<file path="src/rtl/mem_pkg.sv">
// ----------------------------------------------------------------------------
// mem_pkg
// Shared definitions for the memory-access pipeline stage:
//   - state_t  : access FSM states (IDLE, WAIT, DONE, FAULT)
//   - cause_t  : fault cause recorded when entering FAULT
//   - ALIGN_MASK : low address bits that must be zero for a 64-bit access
//   - DEFAULT_TIMEOUT_CYCLES : default WAIT-cycle budget before a bus fault
// ----------------------------------------------------------------------------
package mem_pkg;

  typedef enum logic [1:0] {
    ST_IDLE  = 2'd0,
    ST_WAIT  = 2'd1,
    ST_DONE  = 2'd2,
    ST_FAULT = 2'd3
  } state_t;

  typedef enum logic [1:0] {
    CAUSE_NONE       = 2'd0,
    CAUSE_MISALIGNED = 2'd1,
    CAUSE_BUS        = 2'd2
  } cause_t;

  localparam logic [2:0] ALIGN_MASK = 3'b111;

  localparam int DEFAULT_TIMEOUT_CYCLES = 16;

endpackage

</file>
<file path="src/rtl/mem_timeout.sv">
// ----------------------------------------------------------------------------
// mem_timeout
// Counts cycles spent waiting for the data memory and flags expiry.
// Only instantiated when the MEM_TIMEOUT_EN macro is defined.
// Ports:
//   clk, reset : clock and synchronous active-high reset
//   clear      : restart the count (asserted on the edge that enters WAIT)
//   active     : the stage is currently in WAIT
//   expired    : this WAIT cycle is the TIMEOUT_CYCLES-th one without ack
// ----------------------------------------------------------------------------
module mem_timeout
  import mem_pkg::*;
#(
  parameter int TIMEOUT_CYCLES = DEFAULT_TIMEOUT_CYCLES
) (
  input  logic clk,
  input  logic reset,
  input  logic clear,
  input  logic active,
  output logic expired
);

  // count_q holds the number of WAIT cycles already completed, so it never
  // needs to exceed TIMEOUT_CYCLES-1.
  localparam int CW = (TIMEOUT_CYCLES > 1) ? $clog2(TIMEOUT_CYCLES) : 1;

  logic [CW-1:0] count_q;
  logic [CW-1:0] count_d;

  assign expired = active && (count_q == CW'(TIMEOUT_CYCLES - 1));

  always_comb begin
    count_d = count_q;
    if (clear) begin
      count_d = '0;
    end else if (active && !expired) begin
      count_d = count_q + CW'(1);
    end
  end

  always_ff @(posedge clk) begin
    if (reset) begin
      count_q <= '0;
    end else begin
      count_q <= count_d;
    end
  end

endmodule

</file>
<file path="src/rtl/mem_access_stage.sv">
// ----------------------------------------------------------------------------
// mem_access_stage
// Memory-access pipeline stage: accepts one load/store at a time, checks
// 8-byte alignment, runs a request/ack handshake with the data memory and
// reports completion or a fault.
// Optional feature: define MEM_TIMEOUT_EN to enable a bus-timeout fault
// after TIMEOUT_CYCLES WAIT cycles without dm_ack; otherwise WAIT lasts
// until dm_ack and exc_bus is tied low.
// Ports:
//   clk, reset            : clock, synchronous active-high reset
//   valid, mem_read,
//   mem_write             : live instruction and its memory operation
//   alu_result, write_data: effective address and store data
//   stall                 : hold upstream while an access is in progress
//   read_data             : registered load data
//   done                  : one-cycle end-of-access pulse (ok or faulted)
//   exc_misaligned,
//   exc_bus, exc_addr     : fault pulses and held faulting address
//   dm_req/we/addr/wdata,
//   dm_rdata, dm_ack      : data-memory request/response
// ----------------------------------------------------------------------------
module mem_access_stage
  import mem_pkg::*;
#(
  parameter int TIMEOUT_CYCLES = DEFAULT_TIMEOUT_CYCLES
) (
  input  logic        clk,
  input  logic        reset,
  input  logic        valid,
  input  logic        mem_read,
  input  logic        mem_write,
  input  logic [63:0] alu_result,
  input  logic [63:0] write_data,
  output logic        stall,
  output logic [63:0] read_data,
  output logic        done,
  output logic        exc_misaligned,
  output logic        exc_bus,
  output logic [63:0] exc_addr,
  output logic        dm_req,
  output logic        dm_we,
  output logic [63:0] dm_addr,
  output logic [63:0] dm_wdata,
  input  logic [63:0] dm_rdata,
  input  logic        dm_ack
);

  state_t      state_q, state_d;
  cause_t      cause_q, cause_d;
  logic        we_q, we_d;
  logic [63:0] addr_q, addr_d;
  logic [63:0] wdata_q, wdata_d;
  logic [63:0] exc_addr_q, exc_addr_d;
  logic [63:0] read_data_q, read_data_d;

  logic accept;
  logic misaligned;
  logic in_wait;
  logic timeout_hit;

  assign in_wait    = (state_q == ST_WAIT);
  assign accept     = (state_q == ST_IDLE) && valid && (mem_read || mem_write);
  assign misaligned = |(alu_result[2:0] & ALIGN_MASK);

`ifdef MEM_TIMEOUT_EN
  mem_timeout #(
    .TIMEOUT_CYCLES(TIMEOUT_CYCLES)
  ) u_timeout (
    .clk    (clk),
    .reset  (reset),
    .clear  (accept && !misaligned),
    .active (in_wait),
    .expired(timeout_hit)
  );
`else
  logic unused_timeout_cfg;
  assign unused_timeout_cfg = ^TIMEOUT_CYCLES;
  assign timeout_hit        = 1'b0;
`endif

  always_comb begin
    state_d     = state_q;
    cause_d     = cause_q;
    we_d        = we_q;
    addr_d      = addr_q;
    wdata_d     = wdata_q;
    exc_addr_d  = exc_addr_q;
    read_data_d = read_data_q;
    case (state_q)
      ST_IDLE: begin
        if (accept) begin
          addr_d  = alu_result;
          wdata_d = write_data;
          // A store wins when both operation bits are set.
          we_d    = mem_write;
          if (misaligned) begin
            state_d    = ST_FAULT;
            cause_d    = CAUSE_MISALIGNED;
            exc_addr_d = alu_result;
          end else begin
            state_d = ST_WAIT;
            cause_d = CAUSE_NONE;
          end
        end
      end
      ST_WAIT: begin
        // An ack arriving in the timeout cycle still completes the access.
        if (dm_ack) begin
          if (!we_q) begin
            read_data_d = dm_rdata;
          end
          state_d = ST_DONE;
        end else if (timeout_hit) begin
          state_d    = ST_FAULT;
          cause_d    = CAUSE_BUS;
          exc_addr_d = addr_q;
        end
      end
      default: begin
        // DONE and FAULT are single-cycle; no acceptance here.
        state_d = ST_IDLE;
      end
    endcase
  end

  always_ff @(posedge clk) begin
    if (reset) begin
      state_q     <= ST_IDLE;
      cause_q     <= CAUSE_NONE;
      we_q        <= 1'b0;
      addr_q      <= '0;
      wdata_q     <= '0;
      exc_addr_q  <= '0;
      read_data_q <= '0;
    end else begin
      state_q     <= state_d;
      cause_q     <= cause_d;
      we_q        <= we_d;
      addr_q      <= addr_d;
      wdata_q     <= wdata_d;
      exc_addr_q  <= exc_addr_d;
      read_data_q <= read_data_d;
    end
  end

  assign stall          = in_wait || accept;
  assign dm_req         = in_wait;
  assign dm_we          = in_wait && we_q;
  assign dm_addr        = in_wait ? addr_q : '0;
  assign dm_wdata       = in_wait ? wdata_q : '0;
  assign done           = (state_q == ST_DONE) || (state_q == ST_FAULT);
  assign exc_misaligned = (state_q == ST_FAULT) && (cause_q == CAUSE_MISALIGNED);
`ifdef MEM_TIMEOUT_EN
  assign exc_bus        = (state_q == ST_FAULT) && (cause_q == CAUSE_BUS);
`else
  assign exc_bus        = 1'b0;
`endif
  assign exc_addr       = exc_addr_q;
  assign read_data      = read_data_q;

endmodule

</file>
<file path="config.mk">
export PLATFORM = asap7
export DESIGN_NAME = mem_access_stage
export DESIGN_NICKNAME = d
export VERILOG_FILES = /design/src/rtl/mem_pkg.sv /design/src/rtl/mem_timeout.sv /design/src/rtl/mem_access_stage.sv
export SDC_FILE = /design/constraint.sdc
export NUM_CORES = 1
export LEC_CHECK = 0
export ABC_AREA = 1
export BUFFER_PORTS_ARGS = -buffer_cell BUFx2_ASAP7_75t_R
export CORE_MARGIN = 2
export CORE_UTILIZATION = 40
export CORNER = WC
export DETAILED_ROUTE_END_ITERATION = 8
export GPL_TIMING_DRIVEN = 0
export PLACE_DENSITY = 0.66
export SETUP_SLACK_MARGIN = 20.0
export SLEW_MARGIN = 20
export SYNTH_ARGS = -nofsm -noshare
export SYNTH_HDL_FRONTEND = slang
export SYNTH_SLANG_ARGS = --single-unit
</file>
<file path="constraint.sdc">
# times in ps, capacitances in fF
create_clock -name clk -period 730 [get_ports clk]
set_input_delay 146 -clock clk [delete_from_list [all_inputs] [get_ports clk]]
set_output_delay 146 -clock clk [all_outputs]
set_load 5 [all_outputs]
</file>
==> results of run 1 <==
-- routing by layer --
metal / part of all wire (%) / vias to the layer above / routed length, um / global-route usage [%]
M1: - / 5699 / - / -
M2: 35 / 7710 / 2022 / 20.56
M3: 42 / 928 / 2386 / 18.14
M4: 14 / 311 / 817 / 5.980
M5: 8.9 / 2 / 509 / 4.506
M6: 0 / 2 / 0 / 0
M7: 0 / - / 0 / 0
-- state kept, by name, indices dropped and copies added, names as in the netlist --
name	count
cause_q	1
we_q	1
wdata_q	64
addr_q	64
read_data	64
state_q	2
exc_addr	64
-- synthesized netlist by cell type --
cell type / count / share of area, %
BUFx4: 2 / 0.11
BUFx3: 14 / 0.65
NAND3x1: 62 / 5.3
NAND3x2: 1 / 0.16
AND3x1: 65 / 3.0
NAND2x1: 137 / 6.4
AO21x1: 129 / 6.0
TIELOx1: 1 / 0.023
INVx2: 3 / 0.093
OR3x1: 1 / 0.047
OA21x2: 128 / 7.0
BUFx2: 113 / 4.4
OAI21x1: 65 / 4.0
NOR2x1: 132 / 6.2
BUFx4f: 11 / 0.68
INVx1: 137 / 3.2
DFFHQNx1: 260 / 40
NAND2x2: 1 / 0.078
AOI21x1: 195 / 12
-- what timing repair did --
action | in CTS | in global routing
endpoints found under the setup margin | 110 | 0
setup buffers | 1 | 0
resized for setup | 2 | 0
-- area by class of cell --
class	count	area, sq um
Buffer	140	10.98
Clock buffer	27	6.386
Clock inverter	4	0.9331
Fill cell	2457	226.8
Inverter	140	6.167
Multi-Input combinational cell	916	94.42
Sequential cell	260	75.82
Tap cell	158	4.607
Tie cell	1	0.04374
Timing Repair Buffer	458	33.39
-- cells in the final DEF (no fill, tap or decap) --
master | synthesis | final
OAI21x1 | 65 | 65
BUFx2 | 113 | 575
BUFx4f | 11 | 15
INVx2 | 3 | 3
CKINVDCx11 | 0 | 2
AO21x1 | 129 | 129
NAND3x2 | 1 | 1
OA21x2 | 128 | 128
BUFx16f | 0 | 15
NAND3x1 | 62 | 62
AOI21x1 | 195 | 195
BUFx8 | 0 | 3
BUFx10 | 0 | 2
TIELOx1 | 1 | 1
OR3x1 | 1 | 1
DFFHQNx1 | 260 | 260
BUFx4 | 2 | 2
NAND2x1 | 137 | 136
AND3x1 | 65 | 65
INVx5 | 0 | 1
BUFx3 | 14 | 13
INVx1 | 137 | 137
INVx3 | 0 | 1
NOR2x1 | 132 | 132
NAND2x2 | 1 | 2
-- cell families after synthesis --
logic type	synth area share, %
flip-flops	40.47
other	0.02335
AO/OA/AOI/OAI	29.19
buffers and inverters	9.137
AND/OR/NAND/NOR	21.18
-- path summary, 6_finish.rpt --
| path | depth (start not counted) | start | to | slack (ps) |
|---|---|---|---|---|
| hold reg to reg | 3 | exc_addr[59] | exc_addr[59] | 92 |
| setup reg to reg | 7 | state_q[0] | wdata_q[22] | 307 |
| hold / removal | 3 | write_data[15] | wdata_q[15] | 54 |
| setup / recovery | 6 | state_q[1] | dm_wdata[53] | 51 |
-- power by group --
| part | internal (mW) | leakage (nW) | switching [mW] |
|---|---|---|---|
| sequential | 0.363 | 683 | 0.00994 |
| clock | 0.144 | 145 | 0.127 |
| combinational | 0.0639 | 2220 | 0.120 |
-- per-stage QoR --
| step | area, sq um | hold WS [ps] |
|---|---|---|
| after detailed placement | 225.3 | 92.74 |
| after CTS | 232.7 | 48.32 |
| after global routing | 232.7 | 47.49 |
| after floorplan | 187.3 | 98.07 |
| final | 232.7 | 54.35 |
| after global placement | 225.3 | 92.04 |
-- critical path: stages (launching register included) --
cell	delay [ps]
DFFHQNx1	104
NAND2x2	51
BUFx3	53
BUFx4f	58
BUFx4f	57
NOR2x1	28
BUFx2	47
==> flow_metrics.tcl, run 1 <==
set metrics [dict create \
    outcome "finished, final reports clean" \
    clkLatencyLatePin_ps 128 \
    diodes 0 \
    wl_per_cell_um 2.726 \
    p_total_uw 831.1 \
    final_core_util_pct 50.64 \
    area_delta_synth_final_pct 24.24 \
    core.rowCount 79 \
    drtPass1Iterations 4 \
    drtIter0Drc 183 \
    finalSetupViolations 0 \
    vias 14650 \
    power_leakage_nw 3049 \
    dieArea_sq_um 657.5 \
    slew_violations 0 \
    synth_cells 1457 \
    clock-skew-final_ps 13.44 \
    fin_cells 2104 \
    crit_fanout 10 \
    max_slew_margin_pct 61.80 \
    drive_gt1_share_pct 39.21 \
    cts_tree "done" \
    period_share_pct 92.99 \
    clk_path_buf_depth 3 \
    cts_buffers 18 \
    yosysWarningCount 1 \
    layout_setup_ws_ps 51.18 \
    synth_nets 1655 \
    cts-root-buf "BUFx8" \
    max_freq_mhz 1473 \
    yosysSeqAreaShare_pct 40.47 \
    grt_max_degree 21 \
    pre_cts_slack_ps 123.7 \
    critPathCaptureType "output pin" \
    synth_cell_types 19 \
    postCtsHoldBufs 0 \
    start_kind "flip-flop" \
    crit_required_ps 584 \
    cp.arrival_ps 533 \
    peakVddDrop_uv 2363 \
    path_clk_slew_ps 23 \
    hpwlAfterDp_um 4614 \
    min_period_ps 678.8 \
    start_util_pct 40.76 \
    routed_wl_um 5735 \
    ys_ff_latch 260 \
    worst-slew-pin-transition_ps 122.2 \
    avgSynthCellArea_sq_um 0.1286 \
    final_antenna_net_count 0 \
    layout.nets 2133 \
    path_class "reg -> out" \
    numClockSinks 260 \
    track_usage_pct 9.931 \
    die_h_um 25.64 \
    synthesis.area_sq_um 187.3 \
    grt_overflow 0 \
    placedCellCount 2072 \
    hold_viol_final 0 \
    rsz0062_at_grt "false" \
    core-area_sq_um 459.6 \
    hold_path_class "in -> reg" \
    die_x_um 25.64 \
    grt_pass1_vias 13660 \
    vias_per_cell 6.964 \
    grt_pass1_wl_um 8184 \
    cap_violations 0 \
    fin_tns_setup_ps 0 \
    cts_max_level 1 \
    power_density_mw_per_mm2 3571 \
    gp_congestion 0.5664 \
    place.port_buffers 457 \
    io_pins 460 \
    route.detailed.drc 0 \
]
No activity file was read; power rests on OpenSTA's default activity.
==> run 2, diff against run 1 <==
--- a/config.mk
+++ b/config.mk
@@ -5,14 +5,14 @@
 export SDC_FILE = /design/constraint.sdc
 export NUM_CORES = 1
 export LEC_CHECK = 0
-export ABC_AREA = 1
 export BUFFER_PORTS_ARGS = -buffer_cell BUFx2_ASAP7_75t_R
 export CORE_MARGIN = 2
 export CORE_UTILIZATION = 40
 export CORNER = WC
 export DETAILED_ROUTE_END_ITERATION = 8
 export GPL_TIMING_DRIVEN = 0
-export PLACE_DENSITY = 0.66
+export HOLD_SLACK_MARGIN = 2.0
+export PLACE_DENSITY_LB_ADDON = 0.1
 export SETUP_SLACK_MARGIN = 20.0
 export SLEW_MARGIN = 20
 export SYNTH_ARGS = -nofsm -noshare
==> run 2 against run 1 <==
  * Setup slack worse by 10 ps
  * First-iteration DRC count is 110% higher
  * Sequential power is 2% higher
  * Synthesized area is 6.0% higher
  * Synthesized cell count is 11% higher
  * Non-clock buffer count is 163 higher
  * Critical path type unchanged
  * Critical endpoint is now dm_addr[54]
==> flow_metrics.tcl, run 2 <==
set metrics [dict create \
    max_freq_mhz 1451 \
    yosys.area.top_type_share_pct 38.17 \
    rsz0062_at_grt "false" \
    cts-root-buf "BUFx8" \
    drtPass1Iterations 4 \
    gp_congestion 0.5691 \
    track_usage_pct 10.57 \
    avgSynthCellArea_sq_um 0.1233 \
    place.port_buffers 457 \
    min-delay-start "alu_result[42]" \
    cap_violations 0 \
    worst-slew-pin-transition_ps 103.3 \
    ff2ff_path_depth 7 \
    hpwlAfterDp_um 4968 \
    path_buf_inv 4 \
    clk_path_buf_depth 3 \
    diodes 0 \
    cp.arrival_ps 543 \
    pre_cts_slack_ps 109.3 \
    core.rowCount 81 \
    clockPowerShare_pct 29.4 \
    io_pins 460 \
    core-area_sq_um 485.4 \
    synthesis.area_sq_um 198.7 \
    crit_required_ps 584 \
    max_slew_margin_pct 67.73 \
    post-synth-top-count-cell "INVx1" \
    grt_pass1_wl_um 9193 \
    cts_max_level 1 \
    final_antenna_net_count 0 \
    placed_area_sq_um 236.7 \
    hold_path_class "in -> reg" \
    cts_buffers 17 \
    yosysWarningCount 1 \
    crit_start "state_q[1]" \
    slew_violations 0 \
    combinationalPowerShare_pct 27.2 \
    path_clk_slew_ps 22 \
    period_share_pct 94.39 \
    internal_power_uw 627.4 \
    rr_endpoint "addr_q[13]" \
    dieArea_sq_um 690.9 \
    ys.flop_type "DFFHQNx1" \
    numClockSinks 260 \
    synthTopCellsByArea "DFFHQNx1, AO21x1, OA211x2" \
    routed_wl_um 6411 \
    power_density_mw_per_mm2 3628 \
    critPathCaptureType "output pin" \
    synth_top_area_cell "DFFHQNx1" \
    synth_nets 1809 \
    power_leakage_nw 3517 \
    yosysSeqAreaShare_pct 38.17 \
    hold_viol_final 0 \
    finalSetupViolations 0 \
    synth_cell_types 25 \
    path_class "reg -> out" \
    wl_per_cell_um 2.839 \
    most-common-layout-cells "BUFx2, INVx1, DFFHQNx1, AO21x1, AND3x1" \
    start_util_pct 40.93 \
    vias 16510 \
    r2r_slack_ps 285 \
    switchingPower_uw 251.9 \
    outcome "finished, final reports clean" \
    cpPeakStageDelay_ps 107 \
    seqPwrFrac_pct 43.4 \
    grt_overflow 0 \
    cts_tree "done" \
    clock-skew-final_ps 10.09 \
    ys_ff_latch 260 \
    peakVddDrop_uv 1388 \
    die_x_um 26.29 \
    crit_fanout 10 \
    critical_path.top_delay_family "buffers and inverters" \
    p_total_uw 882.9 \
    drtIter0Drc 393 \
    vias_per_cell 7.312 \
    fin_tns_setup_ps 0 \
    route.detailed.drc 0 \
    die_h_um 26.29 \
    ys_async_sr_fraction_pct 0 \
    switching_share_pct 28.54 \
    min_period_ps 689.0 \
    slowest_stage "DFFHQNx1" \
    start_kind "flip-flop" \
    synth_cells 1611 \
    fin_area_sq_um 243.3 \
    grt_max_degree 21 \
    crit-reg2reg-launch "state_q[0]" \
    crit_path_end "dm_addr[54]" \
    critical_path_cell_count 5 \
    area_delta_synth_final_pct 22.48 \
    synth_common_cells "INVx1, DFFHQNx1, AO21x1" \
    layout.nets 2285 \
    layout_setup_ws_ps 40.97 \
    grt_pass1_vias 14820 \
    crit_chain "BUFx3, BUFx3, BUFx2, AND3x1, BUFx2" \
    clkLatencyLatePin_ps 124 \
    drive_gt1_share_pct 44.51 \
    final_common_cell "BUFx2" \
]
-- run 2: changes by cell type after synthesis, sizes merged, moves of 65 or more --
| cell | before | now |
|---|---|---|
| OAI21 | 65 | 0 |
| INV | 140 | 327 |
| OA21 | 128 | 1 |
| NOR2 | 132 | 64 |
| AND5 | 0 | 125 |
| NAND2 | 138 | 3 |
| AND3 | 65 | 131 |
| BUF | 140 | 304 |
| AOI21 | 195 | 1 |
| OA211 | 0 | 130 |
-- run 2: worst min-delay path by stage --
stage | cells after the start | end | slack [ps]
floorplan | 1 | read_data[0] | 83
detailed placement | 1 | read_data[39] | 85
global route | 3 | exc_addr[42] | 75
CTS | 3 | exc_addr[42] | 76
global placement | 1 | read_data[16] | 85
finish | 3 | exc_addr[42] | 81
-- run 2: power by group through the flow --
| stage | Combinational [mW] | Clock (mW) | Sequential (mW) |
|---|---|---|---|
| 3_5_place_dp | 0.240 | 0 | 0.394 |
| 2_1_floorplan | 0.185 | 0 | 0.392 |
| 4_1_cts | 0.241 | 0.263 | 0.383 |
| 6_report | 0.240 | 0.260 | 0.383 |
| 3_3_place_gp | 0.239 | 0 | 0.393 |
| 5_1_grt | 0.251 | 0.273 | 0.384 |
-- run 2: worst reg2reg max path: cells and delay by family (launching register included) --
kind	cells	stage delay, ps
buffers and inverters	4	178
DFF	1	97
AOI/OAI and AO/OA	2	126
and+or+nand+nor	1	23
-- run 2: area by class of cell --
cell class	count	area, sq um
fillers	2686	242.1
clock inverters	1	0.1458
well taps	162	4.724
tie cells	1	0.04374
repair buffers	457	33.32
plain buffers	304	32.12
flip-flops and latches	260	75.82
inverters	327	14.32
clock buffers	27	6.313
multi-input cells	719	76.52
-- run 2: cells by family (layout without fill, tap and decap cells) --
kind of cell / count (synthesis) / in the layout / share of synthesized area [%]
other cells: 1 / 1 / 0.02202
buf+inv: 631 / 1116 / 23.30
flops: 260 / 260 / 38.17
compound gates: 391 / 391 / 22.10
simple gates: 328 / 328 / 16.42
-- run 2: through the flow --
step | hold slack [ps] | instances | utilization [%]
final | 80.96 | 2258 | 50.13
after global routing | 74.69 | 2258 | 50.13
after CTS | 75.94 | 2258 | 50.11
after detailed placement | 85.05 | 2230 | 48.76
after global placement | 85.45 | 2230 | 48.76
after floorplan | 82.88 | 1611 | -
-- run 2: per-layer routing --
| metal | share of wire (%) | vias to the layer above | routed length, um | track usage, % |
|---|---|---|---|---|
| M1 | - | 6261 | - | - |
| M2 | 38 | 8741 | 2433 | 23.32 |
| M3 | 42 | 1172 | 2672 | 18.76 |
| M4 | 13 | 319 | 860 | 5.833 |
| M5 | 6.9 | 10 | 444 | 4.424 |
| M6 | 0 | 8 | 0 | 0 |
| M7 | 0 | - | 0 | 0 |
-- run 2: timing repair --
action / 4_1_cts / 5_1_grt
resized for setup: 4 / 6
endpoints found under the hold margin: 0 / 0
setup endpoints to repair: 118 / 84
setup buffers: 0 / 0
hold buffers: 0 / 0
